<file path="src/rtl/sm83_irq_ctl.sv">
// sm83_irq_ctl: interrupt sequencer for the sm83 core.
// Owns IME, the one-instruction EI delay and the HALT state, and turns the
// IE-masked request lines into a five M-cycle dispatch with a priority
// sample at the end of D4 (after the PC-high push).
module sm83_irq_ctl #(
    parameter int                   NUM_IRQS  = 8,
    parameter int                   ADR_WIDTH = 16,
    parameter logic [ADR_WIDTH-1:0] VEC_BASE  = 16'h0040,
    parameter int                   VEC_SHIFT = 3
) (
    input  logic                 clk,
    input  logic                 reset,
    input  logic                 mcyc_end,
    input  logic                 insn_end,
    input  logic                 op_ei,
    input  logic                 op_di,
    input  logic                 op_reti,
    input  logic                 op_halt,
    input  logic [NUM_IRQS-1:0]  irq,
    output logic [NUM_IRQS-1:0]  iack,
    output logic                 dispatch,
    output logic [2:0]           disp_m,
    output logic [ADR_WIDTH-1:0] vector,
    output logic                 vec_valid,
    output logic                 ime,
    output logic                 halted,
    output logic                 halt_bug
);

    localparam int IDX_W = (NUM_IRQS > 1) ? $clog2(NUM_IRQS) : 1;

    typedef enum logic [2:0] {
        S_IDLE = 3'd0,
        S_D1   = 3'd1,
        S_D2   = 3'd2,
        S_D3   = 3'd3,
        S_D4   = 3'd4,
        S_D5   = 3'd5
    } state_t;

    // Index of the highest-priority (lowest-numbered) pending request.
    function automatic logic [IDX_W-1:0] lowest_idx(input logic [NUM_IRQS-1:0] v);
        lowest_idx = '0;
        for (int i = NUM_IRQS - 1; i >= 0; i--) begin
            if (v[i]) begin
                lowest_idx = IDX_W'(i);
            end else begin
                lowest_idx = lowest_idx;
            end
        end
    endfunction

    state_t                 state_r, state_s;
    logic                   ime_r, ime_s;
    logic                   ei_pend_r, ei_pend_s;
    logic                   halted_r, halted_s;
    logic                   wake_r, wake_s;      // woke from HALT with IME set
    logic                   halt_bug_r, halt_bug_s;
    logic [ADR_WIDTH-1:0]   vector_r, vector_s;
    logic                   dispatch_r;
    logic [2:0]             disp_m_r;
    logic                   vec_valid_r;
    logic                   boundary_s;
    logic                   start_s;
    logic                   any_irq_s;
    logic [NUM_IRQS-1:0]    iack_s;

    // Next-state logic: halt wake, dispatch sequencing and boundary decode.
    always_comb begin
        state_s    = state_r;
        ime_s      = ime_r;
        ei_pend_s  = ei_pend_r;
        halted_s   = halted_r;
        wake_s     = wake_r;
        halt_bug_s = 1'b0;
        vector_s   = vector_r;
        any_irq_s  = |irq;
        boundary_s = mcyc_end & insn_end & (state_r == S_IDLE) & ~halted_r;
        // After a wake with IME set the insn_end qualification is bypassed.
        start_s    = (state_r == S_IDLE) & ~halted_r & mcyc_end &
                     (insn_end | wake_r) & ime_r & any_irq_s;

        if (halted_r) begin
            if (any_irq_s) begin
                halted_s = 1'b0;
                wake_s   = ime_r;
            end else begin
                halted_s = 1'b1;
            end
        end else if (state_r != S_IDLE) begin
            if (mcyc_end) begin
                case (state_r)
                    S_D1: state_s = S_D2;
                    S_D2: state_s = S_D3;
                    S_D3: state_s = S_D4;
                    S_D4: begin
                        state_s = S_D5;
                        if (any_irq_s) begin
                            vector_s = VEC_BASE + (ADR_WIDTH'(lowest_idx(irq)) << VEC_SHIFT);
                        end else begin
                            vector_s = '0;
                        end
                    end
                    S_D5:    state_s = S_IDLE;
                    default: state_s = S_IDLE;
                endcase
            end else begin
                state_s = state_r;
            end
        end else if (mcyc_end) begin
            wake_s = 1'b0;
            if (start_s) begin
                // Dispatch wins; this boundary's op decode is discarded.
                state_s   = S_D1;
                ime_s     = 1'b0;
                ei_pend_s = 1'b0;
            end else if (boundary_s) begin
                if (op_di) begin
                    ime_s     = 1'b0;
                    ei_pend_s = 1'b0;
                end else begin
                    if (op_reti | ei_pend_r) begin
                        ime_s = 1'b1;
                    end else begin
                        ime_s = ime_r;
                    end
                    ei_pend_s = op_ei & ~op_reti;
                end
                if (op_halt) begin
                    if (~ime_r & any_irq_s) begin
                        halt_bug_s = 1'b1;
                    end else begin
                        halted_s = 1'b1;
                    end
                end else begin
                    halted_s = 1'b0;
                end
            end else begin
                state_s = state_r;
            end
        end else begin
            state_s = state_r;
        end
    end

    // Acknowledge is only meaningful on the sampling clk of D4; reset suppresses it.
    always_comb begin
        iack_s = '0;
        if ((state_r == S_D4) & mcyc_end & ~reset) begin
            iack_s = irq & (~irq + NUM_IRQS'(1));
        end else begin
            iack_s = '0;
        end
    end

    // State and registered outputs, synchronous reset.
    always_ff @(posedge clk) begin
        if (reset) begin
            state_r     <= S_IDLE;
            ime_r       <= 1'b0;
            ei_pend_r   <= 1'b0;
            halted_r    <= 1'b0;
            wake_r      <= 1'b0;
            halt_bug_r  <= 1'b0;
            vector_r    <= '0;
            dispatch_r  <= 1'b0;
            disp_m_r    <= 3'd0;
            vec_valid_r <= 1'b0;
        end else begin
            state_r     <= state_s;
            ime_r       <= ime_s;
            ei_pend_r   <= ei_pend_s;
            halted_r    <= halted_s;
            wake_r      <= wake_s;
            halt_bug_r  <= halt_bug_s;
            vector_r    <= vector_s;
            dispatch_r  <= (state_s != S_IDLE);
            disp_m_r    <= (state_s == S_IDLE) ? 3'd0 : (3'(state_s) - 3'd1);
            vec_valid_r <= (state_s == S_D5);
        end
    end

    assign iack      = iack_s;
    assign dispatch  = dispatch_r;
    assign disp_m    = disp_m_r;
    assign vector    = vector_r;
    assign vec_valid = vec_valid_r;
    assign ime       = ime_r;
    assign halted    = halted_r;
    assign halt_bug  = halt_bug_r;

endmodule

</file>
<file path="config.mk">
export PLATFORM = asap7
export DESIGN_NAME = sm83_irq_ctl
export DESIGN_NICKNAME = d
export VERILOG_FILES = /design/src/rtl/sm83_irq_ctl.sv
export SDC_FILE = /design/constraint.sdc
export NUM_CORES = 1
export LEC_CHECK = 0
export BUFFER_PORTS_ARGS = -buffer_cell BUFx4_ASAP7_75t_R
export CORE_ASPECT_RATIO = 0.8
export CORE_MARGIN = 1
export CORE_UTILIZATION = 40
export CORNER = TC
export DETAILED_ROUTE_END_ITERATION = 6
export GPL_TIMING_DRIVEN = 0
export MAX_ROUTING_LAYER = M5
export PLACE_DENSITY = 0.71
export SETUP_SLACK_MARGIN = 50.0
export SLEW_MARGIN = 20
export SYNTH_ARGS = -nofsm -noshare
export SYNTH_HDL_FRONTEND = slang
export SYNTH_SLANG_ARGS = --single-unit
</file>
<file path="constraint.sdc">
# times in ps, capacitances in fF
create_clock -name clk -period 510 [get_ports clk]
set_input_delay 153 -clock clk [delete_from_list [all_inputs] [get_ports clk]]
set_output_delay 153 -clock clk [all_outputs]
set_load 2 [all_outputs]
</file>
<file path="asap7_excerpts/config.mk">
# From asap7/config.mk (excerpt)
# A value set with ?= is a default, which the design's own settings replace.
export DONT_USE_CELLS          = *x1p*_ASAP7* *xp*_ASAP7*
export DONT_USE_CELLS          += SDF* ICG*
export MIN_ROUTING_LAYER       ?= M2
export MIN_CLK_ROUTING_LAYER   ?= M4
export MAX_ROUTING_LAYER       ?= M7
</file>
<file path="asap7_excerpts/tech.lef">
# From asap7/lef/asap7_tech_1x_201209.lef (excerpt)
LAYER M1
  TYPE ROUTING ;
  DIRECTION VERTICAL ;
  PITCH 0.036 ;
  WIDTH 0.018 ;
END M1
LAYER M2
  TYPE ROUTING ;
  DIRECTION HORIZONTAL ;
  WIDTH 0.018 ;
  PITCH 0.045 0.036 ;
END M2
LAYER M3
  TYPE ROUTING ;
  DIRECTION VERTICAL ;
  PITCH 0.036 ;
  WIDTH 0.018 ;
END M3
LAYER M4
  TYPE ROUTING ;
  DIRECTION HORIZONTAL ;
  PITCH 0.048 ;
  WIDTH 0.024 ;
END M4
LAYER M5
  TYPE ROUTING ;
  DIRECTION VERTICAL ;
  PITCH 0.048 ;
  WIDTH 0.024 ;
END M5
LAYER M6
  TYPE ROUTING ;
  DIRECTION HORIZONTAL ;
  PITCH 0.064 ;
  WIDTH 0.032 ;
END M6
LAYER M7
  TYPE ROUTING ;
  DIRECTION VERTICAL ;
  PITCH 0.064 ;
  WIDTH 0.032 ;
  TYPE ROUTING ;
  DIRECTION VERTICAL ;
END M7
# From asap7/lef/asap7sc7p5t_28_R_1x_220121a.lef (excerpt)
SITE asap7sc7p5t
  CLASS CORE ;
  SIZE 0.054 BY 0.270 ;
END asap7sc7p5t
</file>
<file path="asap7_excerpts/setRC.tcl">
# From asap7/setRC.tcl (excerpt)
# Resistance in kohm and capacitance in fF, per um of wire. Final timing uses extracted values instead.
set_layer_rc -layer M2 -resistance 4.62311E-02 -capacitance 1.84542E-01
set_layer_rc -layer M3 -resistance 3.63251E-02 -capacitance 1.53955E-01
set_layer_rc -layer M4 -resistance 2.03083E-02 -capacitance 1.89434E-01
set_layer_rc -layer M5 -resistance 1.93005E-02 -capacitance 1.71593E-01
set_layer_rc -layer M6 -resistance 1.18619E-02 -capacitance 1.76146E-01
set_layer_rc -layer M7 -resistance 1.25311E-02 -capacitance 1.47030E-01
set_wire_rc -signal -resistance 3.23151E-02 -capacitance 1.73323E-01
set_wire_rc -clock -resistance 5.13971E-02 -capacitance 1.44549E-01
</file>
<file path="asap7_excerpts/cells.lib">
/* An excerpt, not the whole library; the values are those that the flow read. It holds, for a
   selection of cell families, the type with the most total area after synthesis (run 1). Some cells
   of the worst setup path after layout (run 1) are included. Some of that path's arcs have their
   delay table, in full. Units and nominal conditions, the same in each file, are given once. Other
   cells, attributes and tables are omitted. */
/* asap7/lib/NLDM/asap7sc7p5t_INVBUF_RVT_TT_nldm_220122.lib.gz */
library (asap7sc7p5t_INVBUF_RVT_TT_nldm_211120) {
  delay_model : table_lookup;
  capacitive_load_unit (1,ff);
  leakage_power_unit : "1pW";
  time_unit : "1ps";
  voltage_unit : "1V";
  nom_temperature : 25;
  nom_voltage : 0.7;
  operating_conditions (PVT_0P7V_25C) {
    process : 1;
    temperature : 25;
    voltage : 0.7;
  }
  lu_table_template (delay_template_7x7_x1) {
    variable_1 : input_net_transition;
    variable_2 : total_output_net_capacitance;
  }
  cell (BUFx2_ASAP7_75t_R) {
    area : 0.0729;
    leakage_power () {
      value : 136.426;
    }
    pin (Y) {
      direction : output;
      function : "A";
    }
    pin (A) {
      direction : input;
      capacitance : 0.534279;
    }
  }
  cell (BUFx4f_ASAP7_75t_R) {
    area : 0.11664;
    pin (Y) {
      direction : output;
      function : "A";
      timing () {
        related_pin : "A";
        timing_sense : positive_unate;
        timing_type : combinational;
        cell_rise (delay_template_7x7_x1) {
          index_1 ("5, 10, 20, 40, 80, 160, 320");
          index_2 ("2.88, 5.76, 11.52, 23.04, 46.08, 92.16, 184.32");
          values ( \
            "16.4517, 19.7201, 25.7617, 37.3911, 60.3865, 106.334, 197.976", \
            "18.1406, 21.4667, 27.5154, 39.1462, 62.1463, 108.011, 199.651", \
            "21.4466, 24.7324, 30.7449, 42.3014, 65.3089, 111.178, 202.82", \
            "26.5543, 29.9432, 36.0322, 47.7255, 70.6173, 116.476, 208.111", \
            "33.5694, 37.0291, 43.1207, 54.7874, 77.8229, 123.516, 215.26", \
            "42.7992, 46.5613, 52.7835, 64.3543, 87.3616, 133.341, 225.055", \
            "54.4709, 58.7479, 65.3142, 77.0035, 99.8476, 146.332, 237.401" \
          );
        }
      }
    }
    pin (A) {
      direction : input;
      capacitance : 1.00419;
    }
  }
  cell (INVx1_ASAP7_75t_R) {
    area : 0.04374;
    leakage_power () {
      value : 51.1588;
    }
    pin (Y) {
      direction : output;
      function : "!A";
      timing () {
        related_pin : "A";
        timing_sense : negative_unate;
        timing_type : combinational;
        cell_rise (delay_template_7x7_x1) {
          index_1 ("5, 10, 20, 40, 80, 160, 320");
          index_2 ("0.72, 1.44, 2.88, 5.76, 11.52, 23.04, 46.08");
          values ( \
            "6.90715, 9.84125, 15.5755, 26.9756, 49.6911, 95.0852, 185.841", \
            "8.69936, 11.6159, 17.3129, 28.738, 51.4415, 96.774, 187.526", \
            "11.5932, 15.2686, 21.1646, 32.4575, 55.0418, 100.506, 191.151", \
            "15.6899, 20.6986, 28.2361, 39.9619, 62.513, 107.798, 198.791", \
            "21.0838, 28.1233, 38.7407, 54.3196, 77.9532, 123.03, 213.516", \
            "28.5652, 38.3047, 53.061, 74.7708, 106.1, 154.007, 243.749", \
            "38.8422, 52.0426, 72.259, 102.852, 146.785, 210.057, 305.864" \
          );
        }
      }
    }
    pin (A) {
      direction : input;
      capacitance : 0.619928;
    }
  }
}
/* asap7/lib/NLDM/asap7sc7p5t_SEQ_RVT_TT_nldm_220123.lib */
library (asap7sc7p5t_SEQ_RVT_TT_nldm_220123) {
  cell (DFFHQNx1_ASAP7_75t_R) {
    area : 0.2916;
    leakage_power () {
      value : 229.737;
    }
    pin (QN) {
      direction : output;
      function : "IQN";
    }
    pin (CLK) {
      direction : input;
      capacitance : 0.474736;
    }
    pin (D) {
      direction : input;
      capacitance : 0.558822;
    }
    ff (IQN,IQNN) {
      clocked_on : "CLK";
      next_state : "!D";
    }
  }
}
</file>
* The excerpt's cells in the synthesized netlist (run 1)
** Cells by type
- DFFHQNx1 :: count 17, area of all instances 4.957 um^2
- INVx1 :: count 28, area of all instances 1.225 um^2
- BUFx2 :: count 14, area of all instances 1.021 um^2
- types not in the excerpt (25) :: count 83, area of all instances 8.398 um^2
- all cells :: count 142, area of all instances 15.601 um^2

* Worst setup path after layout (run 1), arc by arc
With extracted wires. A load is pins plus wire; the timer also models wire resistance, so a delay can differ from the table's value at that load.
** Start of the path
- Path kind :: input-to-output
- Input arrival :: 153.0 ps
** Arc by arc
- BUFx4 :: pins A to Y, edges fall to fall, input wire delay 0.0 ps, slew at the input 0.2 ps, fanout 5, load capacitance 3.30 fF, cell delay 25.1 ps, output arrival 178.2 ps
- OR3x1 :: pins B to Y, edges fall to fall, input wire delay 0.2 ps, slew at the input 13.8 ps, fanout 1, load capacitance 0.68 fF, cell delay 29.2 ps, output arrival 207.6 ps
- OR5x1 :: pins B to Y, edges fall to fall, input wire delay 0.1 ps, slew at the input 11.5 ps, fanout 2, load capacitance 1.36 fF, cell delay 45.6 ps, output arrival 253.3 ps
- INVx1 :: pins A to Y, edges fall to rise, input wire delay 0.1 ps, slew at the input 20.9 ps, fanout 1, load capacitance 0.54 fF, cell delay 10.8 ps, output arrival 264.2 ps
- AND2x2 :: pins B to Y, edges rise to rise, input wire delay 0.0 ps, slew at the input 11.2 ps, fanout 1, load capacitance 1.04 fF, cell delay 20.4 ps, output arrival 284.6 ps
- BUFx4f :: pins A to Y, edges rise to rise, input wire delay 0.1 ps, slew at the input 9.9 ps, fanout 1, load capacitance 2.26 fF, cell delay 17.3 ps, output arrival 302.0 ps
** At the end point
- Arrival time :: 302.2 ps
- Data required time :: 357.0 ps
- Path slack :: 54.8 ps

==> impl_table.tex, run 1 <==
\begin{tabular}{lr}
\hline
Metric & Value \\
\hline
\multicolumn{2}{l}{\textbf{Clock network}} \\
\quad Clock network latency to the later pin of the worst-skew pair & 45 ps \\
\quad Cts hold-fix bufs & 0 \\
\quad Clock-pin slew of the registers on the worst-case setup and hold paths & 30 ps \\
\quad Count of clock tree sinks & 17 \\
\quad Largest buffer count on any clock path & 2 \\
\quad H-tree lvl count & 1 \\
\quad Root buffer cell & BUFx2 \\
\quad Number of CTS-inserted buffers & 3 \\
\quad CTS tree & built \\
\multicolumn{2}{l}{\textbf{Critical path}} \\
\quad CP Cell Sequence & BUFx4 -> OR3x1 -> OR5x1 -> INVx1 -> AND2x2 -> BUFx4f \\
\quad Crit-path max FO & 5 \\
\quad Required time at the endpoint of the critical path & 357 ps \\
\quad Critical Setup Path Class & in -> out \\
\quad Worst Setup End Kind & output port \\
\quad Data arrival time of the worst path & 302 ps \\
\quad Crit path buffers/inverters & 3 \\
\quad Largest delay share family, worst path & simple AND/OR/NAND/NOR gates \\
\quad Worst reg2reg setup slack & 268 ps \\
\quad CP Launch Type & input port \\
\quad Delay of the slowest critical-path stage & 46 ps \\
\quad Cells on worst reg2reg path & 5 \\
\quad Launch instance of the worst register-to-register path & halted \\
\quad Destination of the worst register-to-register timing path & ei\_pend\_r \\
\quad Slowest-stage cell, CP & OR5x1 \\
\multicolumn{2}{l}{\textbf{Power}} \\
\quad P per Cell Area & 3920 mW/mm2 \\
\quad Leakage power summed over all cells & 23.0 nW \\
\quad Maximum ir drop on the vdd rail & 1000 uV \\
\multicolumn{2}{l}{\textbf{Place}} \\
\quad Weighted congestion at the end of routability-driven global placement & 0.541 \\
\quad Post-place instance area & 20.9 um2 \\
\quad Pre-CTS WS & 21.1 ps \\
\quad Dpl hpwl & 269 um \\
\quad Count of input and output buffers & 34 \\
\multicolumn{2}{l}{\textbf{Run}} \\
\quad Count of maximum capacitance violations & 0 \\
\multicolumn{2}{l}{\textbf{STA}} \\
\quad Minimum setup slack in the final design & 54.8 ps \\
\quad Sum of negative setup slack & 0 ps \\
\quad RSZ-0062 raised after global routing & false \\
\quad Post-route fraction of the period consumed by the critical path & 89.3\% \\
\quad Final count of hold timing violations & 0 \\
\quad Setup-failing EPs final & 0 \\
\quad Max-slew violation count & 0 \\
\quad Max Freq & 2.20 GHz \\
\quad Hold slack final & 57.6 ps \\
\quad Relative slew slack & 81.7\% \\
\quad Slew at the pin with the worst max-slew slack & 58.4 ps \\
\quad Worst Clk Skew & 4.25 ps \\
\quad Period minus WS final & 455 ps \\
\multicolumn{2}{l}{\textbf{Floorplanning}} \\
\quad Top-level I/O count & 48 \\
\quad Floorplan Core Area & 37.3 um2 \\
\quad Total number of placement rows & 20 \\
\quad Starting density of the core & 41.8\% \\
\quad Die area & 68.1 um2 \\
\quad Die boundary width & 8.98 um \\
\quad Height of the chip & 7.59 um \\
\multicolumn{2}{l}{\textbf{Detailed routing}} \\
\quad Routed wirelength normalized by instance count & 1.37 um \\
\quad Vias & 1,324 \\
\quad Drt pass-1 iters & 2 \\
\quad Violation count after the first detailed-route iteration & 9 \\
\quad Remaining routing DRC violations & 0 \\
\quad Aggregate routed wire length & 321 um \\
\quad Vias per Instance & 5.63 \\
\quad Antenna viol nets, final & 0 \\
\multicolumn{2}{l}{\textbf{Yosys}} \\
\quad Ys async rst share & 0\% \\
\quad Area fraction of the dominant cell type after synthesis & 31.8\% \\
\quad Post-synth design cell area & 15.6 um2 \\
\quad Sequential share of the synthesized area & 31.8\% \\
\quad Top cells by area, synth & DFFHQNx1, INVx1, BUFx2 \\
\quad Total number of yosys warnings & 1 \\
\quad Most used flip-flop cell after synthesis & DFFHQNx1 \\
\quad Largest area contributor in the synthesized netlist & DFFHQNx1 \\
\quad Cell count after synthesis & 142 \\
\quad Per-instance average area after synthesis & 0.110 um2 \\
\quad Number of library cell types mapped by synthesis & 28 \\
\quad Number of synthesized register bits & 17 \\
\multicolumn{2}{l}{\textbf{Global routing}} \\
\quad Leftover overflow at the end of global routing & 0 \\
\quad Pin count of the biggest net entering global routing & 11 \\
\quad Gr usage total & 7.79\% \\
\quad Global-route wire length before repair & 526 um \\
\quad Via count of the first global-routing pass & 1,250 \\
\multicolumn{2}{l}{\textbf{Run status}} \\
\quad Run status & complete, no violations \\
\multicolumn{2}{l}{\textbf{Cells and area}} \\
\quad Finished Core Util & 58.2\% \\
\quad Fill count & 221 \\
\quad \# nets final & 212 \\
\quad Share of final-layout standard cells stronger than drive strength 1 & 43.1\% \\
\quad Post-route design area & 21.7 um2 \\
\quad Area delta synth->final & 39.2\% \\
\quad Antenna diode instance count & 0 \\
\quad Most used cells in the layout excluding fill and tap cells & BUFx4, INVx1, DFFHQNx1, BUFx2, TIELOx1 \\
\quad Leading cell type in the layout, fill and taps excluded & BUFx4 \\
\multicolumn{2}{l}{\textbf{Min path}} \\
\quad Kind of path behind the tightest hold check & reg -> reg \\
\quad End of the worst hold path & vector[3] \\
\quad Hold Crit Start & vector[3] \\
\quad Count of cells along the worst hold path & 1 \\
\hline
\end{tabular}
metrics by stage:
| stage | std cells | total power, W |
|---|---|---|
| 5_1_grt | 235 | 0.0000875 |
| 3_5_place_dp | 227 | 0.0000590 |
| 6_report | 235 | 0.0000850 |
| 3_3_place_gp | 227 | 0.0000588 |
| 4_1_cts | 234 | 0.0000854 |
| 2_1_floorplan | 153 | 0.0000531 |
logic make-up (layout without fill, tap and decap cells):
logic type / Yosys count / count (layout) / share of synthesized area, %
xor gates and xnor gates: 1 / 1 / 1.03
buffers and inverters: 44 / 86 / 15.3
DFF: 17 / 17 / 31.8
other: 1 / 12 / 0.280
and+or+nand+nor: 53 / 53 / 32.1
AOI/OAI and AO/OA: 26 / 26 / 19.5
synthesized netlist by cell type (2+ instances only):
master     n
AO32x1     2
INVx1     28
OA211x2    4
NAND2x1    7
AND3x1     9
OR2x2      4
AOI21x1    4
DFFHQNx1  17
AND2x2     7
OR4x1      5
AND5x1     3
AND4x1     6
OA21x2     5
AO21x1     7
OR3x1      4
BUFx2     14
NOR2x1     5
routing by layer:
layer  routed length [um]  global-route usage [%]  vias to the layer above
M7                      0                       -                        -
M1                      -                       -                      561
M3                    142                    11.6                       80
M4                     35                    3.27                       33
M5                     18                    1.53                        0
M2                    125                    12.7                      650
M6                      0                       -                        0
state kept, by name, indices dropped and copies added (netlist names):
register,flops
vector,4
state_r,3
halted,1
dispatch,1
wake_r,1
ei_pend_r,1
disp_m,3
ime,1
halt_bug,1
vec_valid,1
layout make-up:
| cell class | count | area, um2 | area share (%) |
|---|---|---|---|
| inverter | 29 | 1.30 | 5.98 |
| timing repair buffer | 38 | 3.83 | 17.7 |
| multi-input combinational | 80 | 8.38 | 38.6 |
| tap | 40 | 1.17 | 5.37 |
| clock buffer | 4 | 0.423 | 1.95 |
| sequential | 17 | 4.96 | 22.8 |
| tie | 12 | 0.525 | 2.42 |
| buffer | 15 | 1.12 | 5.17 |
worst max path at each step:
stage | start | end | slack [ps] | depth (start not counted)
final | irq[1] | iack[7] | 55 | 6
after global routing | reset | iack[5] | 51 | 5
after CTS | reset | iack[5] | 54 | 5
after detailed placement | reset | iack[5] | 21 | 5
after global placement | reset | iack[5] | 21 | 5
after floorplan | reset | iack[5] | 56 | 4
power breakdown:
part           switching [W]  internal, W
clock network      0.0000129    0.0000143
registers        0.000000372    0.0000404
logic             0.00000873   0.00000838
total              0.0000220    0.0000630
what timing repair did:
action	4_1_cts	5_1_grt
setup buffers	3	1
pin swaps	5	0
resized for setup	3	0
endpoints found under the setup margin	8	1
(Power assumes the default switching activity.)
==> run 2, diff against run 1 <==
--- a/config.mk
+++ b/config.mk
@@ -10,6 +10,7 @@
 export CORE_MARGIN = 1
 export CORE_UTILIZATION = 40
 export CORNER = TC
+export CTS_BUF_LIST = BUFx16f_ASAP7_75t_R
 export DETAILED_ROUTE_END_ITERATION = 6
 export GPL_TIMING_DRIVEN = 0
 export MAX_ROUTING_LAYER = M5
==> run 2 against run 1 <==
Global-route usage up 0.46 points. Wire length up 3.1%. Total power up 37%. Register-to-register slack better by 2 ps. Critical path type unchanged. Highest routed layer unchanged.
==> impl_table.tex, run 2 (synthesis gave the netlist of run 1 again) <==
\begin{tabular}{lr}
\hline
Metric & Value \\
\hline
\multicolumn{2}{l}{\textbf{Cells and area}} \\
\quad Number of cells in the finished layout apart from fillers & 235 \\
\quad Leading cell type in the layout, fill and taps excluded & BUFx4 \\
\quad \# nets final & 212 \\
\quad Finished Core Util & 59.8\% \\
\quad Area delta synth->final & 43.0\% \\
\quad Most used cells in the layout excluding fill and tap cells & BUFx4, INVx1, DFFHQNx1, BUFx2, TIELOx1 \\
\quad Antenna diode instance count & 0 \\
\quad Max FFs per register & 4 \\
\quad Share of final-layout standard cells stronger than drive strength 1 & 43.1\% \\
\multicolumn{2}{l}{\textbf{Critical path}} \\
\quad Worst setup path endpoint & iack[7] \\
\quad Destination of the worst register-to-register timing path & ei\_pend\_r \\
\quad Largest delay share family, worst path & simple AND/OR/NAND/NOR gates \\
\quad Delay of the slowest critical-path stage & 46 ps \\
\quad Worst path depth & 6 \\
\quad Crit-path max FO & 5 \\
\quad Crit path buffers/inverters & 3 \\
\quad CP Cell Sequence & BUFx4 -> OR3x1 -> OR5x1 -> INVx1 -> AND2x2 -> BUFx4f \\
\quad Launch instance of the worst register-to-register path & halted \\
\quad Data arrival time of the worst path & 302 ps \\
\quad Worst reg2reg setup slack & 270 ps \\
\quad Slowest-stage cell, CP & OR5x1 \\
\quad Launching element of the worst setup path & irq[1] \\
\quad Critical Setup Path Class & in -> out \\
\quad CP Launch Type & input port \\
\quad Required time at the endpoint of the critical path & 357 ps \\
\quad Cells on worst reg2reg path & 5 \\
\quad Worst Setup End Kind & output port \\
\multicolumn{2}{l}{\textbf{Clock network}} \\
\quad Largest buffer count on any clock path & 2 \\
\quad Clock network latency to the later pin of the worst-skew pair & 36 ps \\
\quad Count of clock tree sinks & 17 \\
\quad Clock-pin slew of the registers on the worst-case setup and hold paths & 9 ps \\
\quad H-tree lvl count & 1 \\
\quad CTS tree & built \\
\quad Root buffer cell & BUFx16f \\
\quad Number of CTS-inserted buffers & 3 \\
\quad Cts hold-fix bufs & 0 \\
\multicolumn{2}{l}{\textbf{Floorplanning}} \\
\quad Die area & 68.1 um2 \\
\quad Height of the chip & 7.59 um \\
\quad Total number of placement rows & 20 \\
\quad Floorplan Core Area & 37.3 um2 \\
\quad Top-level I/O count & 48 \\
\quad Starting density of the core & 41.8\% \\
\quad Die boundary width & 8.98 um \\
\multicolumn{2}{l}{\textbf{STA}} \\
\quad Final count of hold timing violations & 0 \\
\quad Post-route fraction of the period consumed by the critical path & 89.3\% \\
\quad Worst Clk Skew & 1.37 ps \\
\quad Max Freq & 2.20 GHz \\
\quad RSZ-0062 raised after global routing & false \\
\quad Max-slew violation count & 0 \\
\quad Period minus WS final & 455 ps \\
\quad Slew at the pin with the worst max-slew slack & 57.7 ps \\
\quad Sum of negative setup slack & 0 ps \\
\quad Relative slew slack & 82.0\% \\
\quad Setup-failing EPs final & 0 \\
\multicolumn{2}{l}{\textbf{Power}} \\
\quad P per Cell Area & 5220 mW/mm2 \\
\quad Maximum ir drop on the vdd rail & 1640 uV \\
\quad Leakage power summed over all cells & 24.1 nW \\
\multicolumn{2}{l}{\textbf{Detailed routing}} \\
\quad Vias per Instance & 5.67 \\
\quad Sum of M4 wire segment lengths after detailed routing & 37 um \\
\quad Wire length on M2 & 123 um \\
\quad Vias & 1,332 \\
\quad Violation count after the first detailed-route iteration & 18 \\
\quad Remaining routing DRC violations & 0 \\
\quad Antenna viol nets, final & 0 \\
\quad Routed wirelength normalized by instance count & 1.41 um \\
\quad WL M3 & 150 um \\
\quad Aggregate routed wire length & 331 um \\
\quad Drt pass-1 iters & 3 \\
\multicolumn{2}{l}{\textbf{Place}} \\
\quad Placed Cells & 227 \\
\quad Weighted congestion at the end of routability-driven global placement & 0.541 \\
\quad Count of input and output buffers & 34 \\
\quad Dpl hpwl & 269 um \\
\multicolumn{2}{l}{\textbf{Global routing}} \\
\quad Global-route wire length before repair & 539 um \\
\quad Leftover overflow at the end of global routing & 0 \\
\quad Via count of the first global-routing pass & 1,270 \\
\quad Pin count of the biggest net entering global routing & 11 \\
\quad Gr usage total & 8.25\% \\
\multicolumn{2}{l}{\textbf{Run status}} \\
\quad Run status & complete, no violations \\
\multicolumn{2}{l}{\textbf{Run}} \\
\quad Count of maximum capacitance violations & 0 \\
\multicolumn{2}{l}{\textbf{Min path}} \\
\quad Kind of path behind the tightest hold check & reg -> reg \\
\hline
\end{tabular}
## run 2: changes by cell type in the layout (fill, tap and decap cells not counted)
cell and delta:
BUFx16f +3, BUFx2 -3, BUFx10 -1, INVx2 +1
## run 2: what timing repair did
| item | CTS | global route |
|---|---|---|
| endpoints found under the hold margin | 0 | 0 |
| gates resized for setup | 3 | 0 |
| setup buffers | 3 | 1 |
| pin swaps | 5 | 0 |
| setup endpoints to repair | 8 | 1 |
## run 2: per-layer routing
layer	track usage (%)	share of wire (%)	vias up
M6	-	0	0
M5	2.87	6.3	0
M7	-	0	-
M1	-	-	561
M3	12.1	45	87
M4	3.46	11	33
M2	12.6	37	651
## run 2: area by class of cell
class | count | area, um2
buffer | 15 | 1.12
clock buffer | 3 | 0.962
clock inverter | 1 | 0.0583
fill | 212 | 15.0
inverter | 29 | 1.30
multi-input combinational | 80 | 8.38
sequential | 17 | 4.96
tap | 40 | 1.17
tie | 12 | 0.525
timing repair buffer | 38 | 3.83
## run 2: worst reg2reg max path, stage delays in order (launching register included)
cell and delay, ps:
DFFHQNx1 65, AND2x2 35, AND4x2 46, AND2x2 32, AND3x1 26, AO32x1 25
## run 2: where the power goes
part / switching [W] / internal (W) / total [W] / leakage (nW)
clock network: 0.0000164 / 0.0000412 / 0.0000576 / 1.59
logic: 0.00000875 / 0.00000838 / 0.0000172 / 18.8
registers: 0.000000372 / 0.0000413 / 0.0000417 / 3.73
total: 0.0000256 / 0.0000908 / 0.000116 / 24.1
## run 2: worst min-delay path by stage
stage / from / end / slack, ps / depth (start not counted)
2_1_floorplan: vector[3] / vector[3] / 56 / 1
3_3_place_gp: vector[3] / vector[3] / 58 / 1
3_5_place_dp: vector[3] / vector[3] / 58 / 1
4_1_cts: vector[3] / vector[3] / 59 / 1
5_1_grt: vector[3] / vector[3] / 60 / 1
6_report: vector[3] / vector[3] / 58 / 1
## run 2: metrics by stage
stage	instance area (um2)	setup WS, ps	power, W	hold WS (ps)
2_1_floorplan	16.3	56.4	0.0000531	56.4
3_3_place_gp	20.9	20.6	0.0000588	58.1
3_5_place_dp	20.9	21.1	0.0000590	58.2
4_1_cts	22.2	53.6	0.000117	59.2
5_1_grt	22.3	50.8	0.000119	60.0
6_report	22.3	54.6	0.000116	58.5
==> run 3, diff against run 2 <==
--- a/config.mk
+++ b/config.mk
@@ -6,15 +6,15 @@
 export NUM_CORES = 1
 export LEC_CHECK = 0
 export BUFFER_PORTS_ARGS = -buffer_cell BUFx4_ASAP7_75t_R
-export CORE_ASPECT_RATIO = 0.8
+export CORE_ASPECT_RATIO = 0.6
 export CORE_MARGIN = 1
-export CORE_UTILIZATION = 40
+export CORE_UTILIZATION = 49
 export CORNER = TC
 export CTS_BUF_LIST = BUFx16f_ASAP7_75t_R
 export DETAILED_ROUTE_END_ITERATION = 6
 export GPL_TIMING_DRIVEN = 0
 export MAX_ROUTING_LAYER = M5
-export PLACE_DENSITY = 0.71
+export PLACE_DENSITY = 0.83
 export SETUP_SLACK_MARGIN = 50.0
 export SLEW_MARGIN = 20
 export SYNTH_ARGS = -nofsm -noshare
==> run 3 against run 2 <==
Largest cell class unchanged. Combinational power rose by 2%. Register-to-register slack got worse by 3 ps. Worst setup slack improved by 1.4 ps. Critical path depth fell by 1. Non-clock buffer count did not move. Total power rose by 0.65%. Clock-buffer cell count did not move. Wire length rose by 12%.
==> impl_table.tex, run 3 (synthesis gave the netlist of run 1 again) <==
\begin{tabular}{lr}
\hline
Metric & Value \\
\hline
\multicolumn{2}{l}{\textbf{STA}} \\
\quad Worst Clk Skew & 1.97 ps \\
\quad Slew at the pin with the worst max-slew slack & 58.3 ps \\
\quad Post-route fraction of the period consumed by the critical path & 89.0\% \\
\quad Max Freq & 2.20 GHz \\
\quad Final count of hold timing violations & 0 \\
\quad Max-slew violation count & 0 \\
\quad Sum of negative setup slack & 0 ps \\
\quad Setup-failing EPs final & 0 \\
\quad Minimum setup slack in the final design & 55.9 ps \\
\quad Relative slew slack & 81.8\% \\
\quad RSZ-0062 raised after global routing & false \\
\quad Period minus WS final & 454 ps \\
\multicolumn{2}{l}{\textbf{Place}} \\
\quad Pre-CTS WS & 21.0 ps \\
\quad Weighted congestion at the end of routability-driven global placement & 0.604 \\
\quad Count of input and output buffers & 34 \\
\quad Dpl hpwl & 294 um \\
\multicolumn{2}{l}{\textbf{Critical path}} \\
\quad Worst Setup End Kind & output port \\
\quad CP Launch Type & input port \\
\quad Data arrival time of the worst path & 301 ps \\
\quad Crit-path max FO & 8 \\
\quad Required time at the endpoint of the critical path & 357 ps \\
\quad Critical Setup Path Class & in -> out \\
\multicolumn{2}{l}{\textbf{Clock network}} \\
\quad Largest buffer count on any clock path & 2 \\
\quad Root buffer cell & BUFx16f \\
\quad Number of CTS-inserted buffers & 3 \\
\quad Clock network latency to the later pin of the worst-skew pair & 36 ps \\
\quad Count of clock tree sinks & 17 \\
\quad CTS tree & built \\
\quad H-tree lvl count & 1 \\
\quad Clock-pin slew of the registers on the worst-case setup and hold paths & 9 ps \\
\quad Cts hold-fix bufs & 0 \\
\multicolumn{2}{l}{\textbf{Cells and area}} \\
\quad Finished Core Util & 75.5\% \\
\quad Max FFs per register & 4 \\
\quad Area delta synth->final & 41.9\% \\
\quad Antenna diode instance count & 0 \\
\quad Share of final-layout standard cells stronger than drive strength 1 & 43.6\% \\
\quad Leading cell type in the layout, fill and taps excluded & BUFx4 \\
\quad Most used cells in the layout excluding fill and tap cells & BUFx4, INVx1, DFFHQNx1, BUFx2, TIELOx1 \\
\quad \# nets final & 212 \\
\multicolumn{2}{l}{\textbf{Floorplanning}} \\
\quad Die area & 59.1 um2 \\
\quad Top-level I/O count & 48 \\
\quad Height of the chip & 6.37 um \\
\quad Die boundary width & 9.28 um \\
\quad Starting density of the core & 53.2\% \\
\quad Total number of placement rows & 15 \\
\quad Floorplan Core Area & 29.3 um2 \\
\multicolumn{2}{l}{\textbf{Power}} \\
\quad Maximum ir drop on the vdd rail & 2230 uV \\
\quad Leakage power summed over all cells & 24.3 nW \\
\quad P per Cell Area & 5290 mW/mm2 \\
\multicolumn{2}{l}{\textbf{Global routing}} \\
\quad Pin count of the biggest net entering global routing & 11 \\
\quad Gr usage total & 9.87\% \\
\quad Leftover overflow at the end of global routing & 0 \\
\quad Via count of the first global-routing pass & 1,295 \\
\quad Global-route wire length before repair & 583 um \\
\multicolumn{2}{l}{\textbf{Detailed routing}} \\
\quad Wire length on M2 & 136 um \\
\quad Vias per Instance & 6.37 \\
\quad Vias & 1,433 \\
\quad Routed wirelength normalized by instance count & 1.65 um \\
\quad Antenna viol nets, final & 0 \\
\quad Drt pass-1 iters & 2 \\
\quad Remaining routing DRC violations & 0 \\
\quad Violation count after the first detailed-route iteration & 15 \\
\quad Sum of M4 wire segment lengths after detailed routing & 42 um \\
\quad WL M3 & 164 um \\
\quad Aggregate routed wire length & 371 um \\
\multicolumn{2}{l}{\textbf{Min path}} \\
\quad Kind of path behind the tightest hold check & reg -> reg \\
\multicolumn{2}{l}{\textbf{Run}} \\
\quad Count of maximum capacitance violations & 0 \\
\multicolumn{2}{l}{\textbf{Run status}} \\
\quad Run status & complete, no violations \\
\hline
\end{tabular}
run 3: worst paths after layout:
| path | start | slack, ps | depth (start not counted) | endpoint |
|---|---|---|---|---|
| worst max-delay path | reset | 56 | 5 | iack[5] |
| worst min-delay path | vector[3] | 60 | 1 | vector[3] |
| worst max register to register | halted | 267 | 5 | ei_pend_r |
| worst min register to register | vector[3] | 60 | 1 | vector[3] |
run 3: stage by stage:
stage | instances | total power, W | hold WS [ps] | instance area (um2)
2_1_floorplan | 153 | 0.0000531 | 56.4 | 16.3
3_5_place_dp | 217 | 0.0000591 | 61.2 | 20.6
3_3_place_gp | 217 | 0.0000588 | 58.0 | 20.6
6_report | 225 | 0.000117 | 60.0 | 22.1
5_1_grt | 225 | 0.000120 | 63.8 | 22.1
4_1_cts | 223 | 0.000117 | 62.2 | 21.9
run 3: routing by layer:
metal  GRT usage, %  share of wire [%]  vias to the layer above
M7                -                  0                        -
M4             3.63                 11                       34
M3             13.3                 44                      107
M5             3.52                7.3                        0
M1                -                  -                      561
M2             16.9                 37                      731
M6                -                  0                        0
run 3: layout make-up:
type	instances	area, um2
sequential	17	4.96
buffer	15	1.15
tie	12	0.525
clock buffer	3	0.962
timing repair buffer	38	3.91
fill	136	7.17
multi-input combinational	80	8.38
clock inverter	1	0.0583
tap	30	0.875
inverter	29	1.31
run 3: where the power goes:
group          switching [W]  leakage (nW)   total, W  internal [W]
Sequential       0.000000374          3.73  0.0000416     0.0000413
Combinational     0.00000906          19.0  0.0000176    0.00000854
Clock              0.0000167          1.59  0.0000579     0.0000412
run 3: timing repair:
action,CTS,global route
setup buffers,2,2
endpoints found under the setup margin,8,3
pin swaps,4,3
gates resized for setup,4,5
run 3: worst max-delay path, stage by stage:
cell    delay, ps
BUFx4f         21
INVx3          11
AND5x2         42
AND5x1         44
BUFx4          26
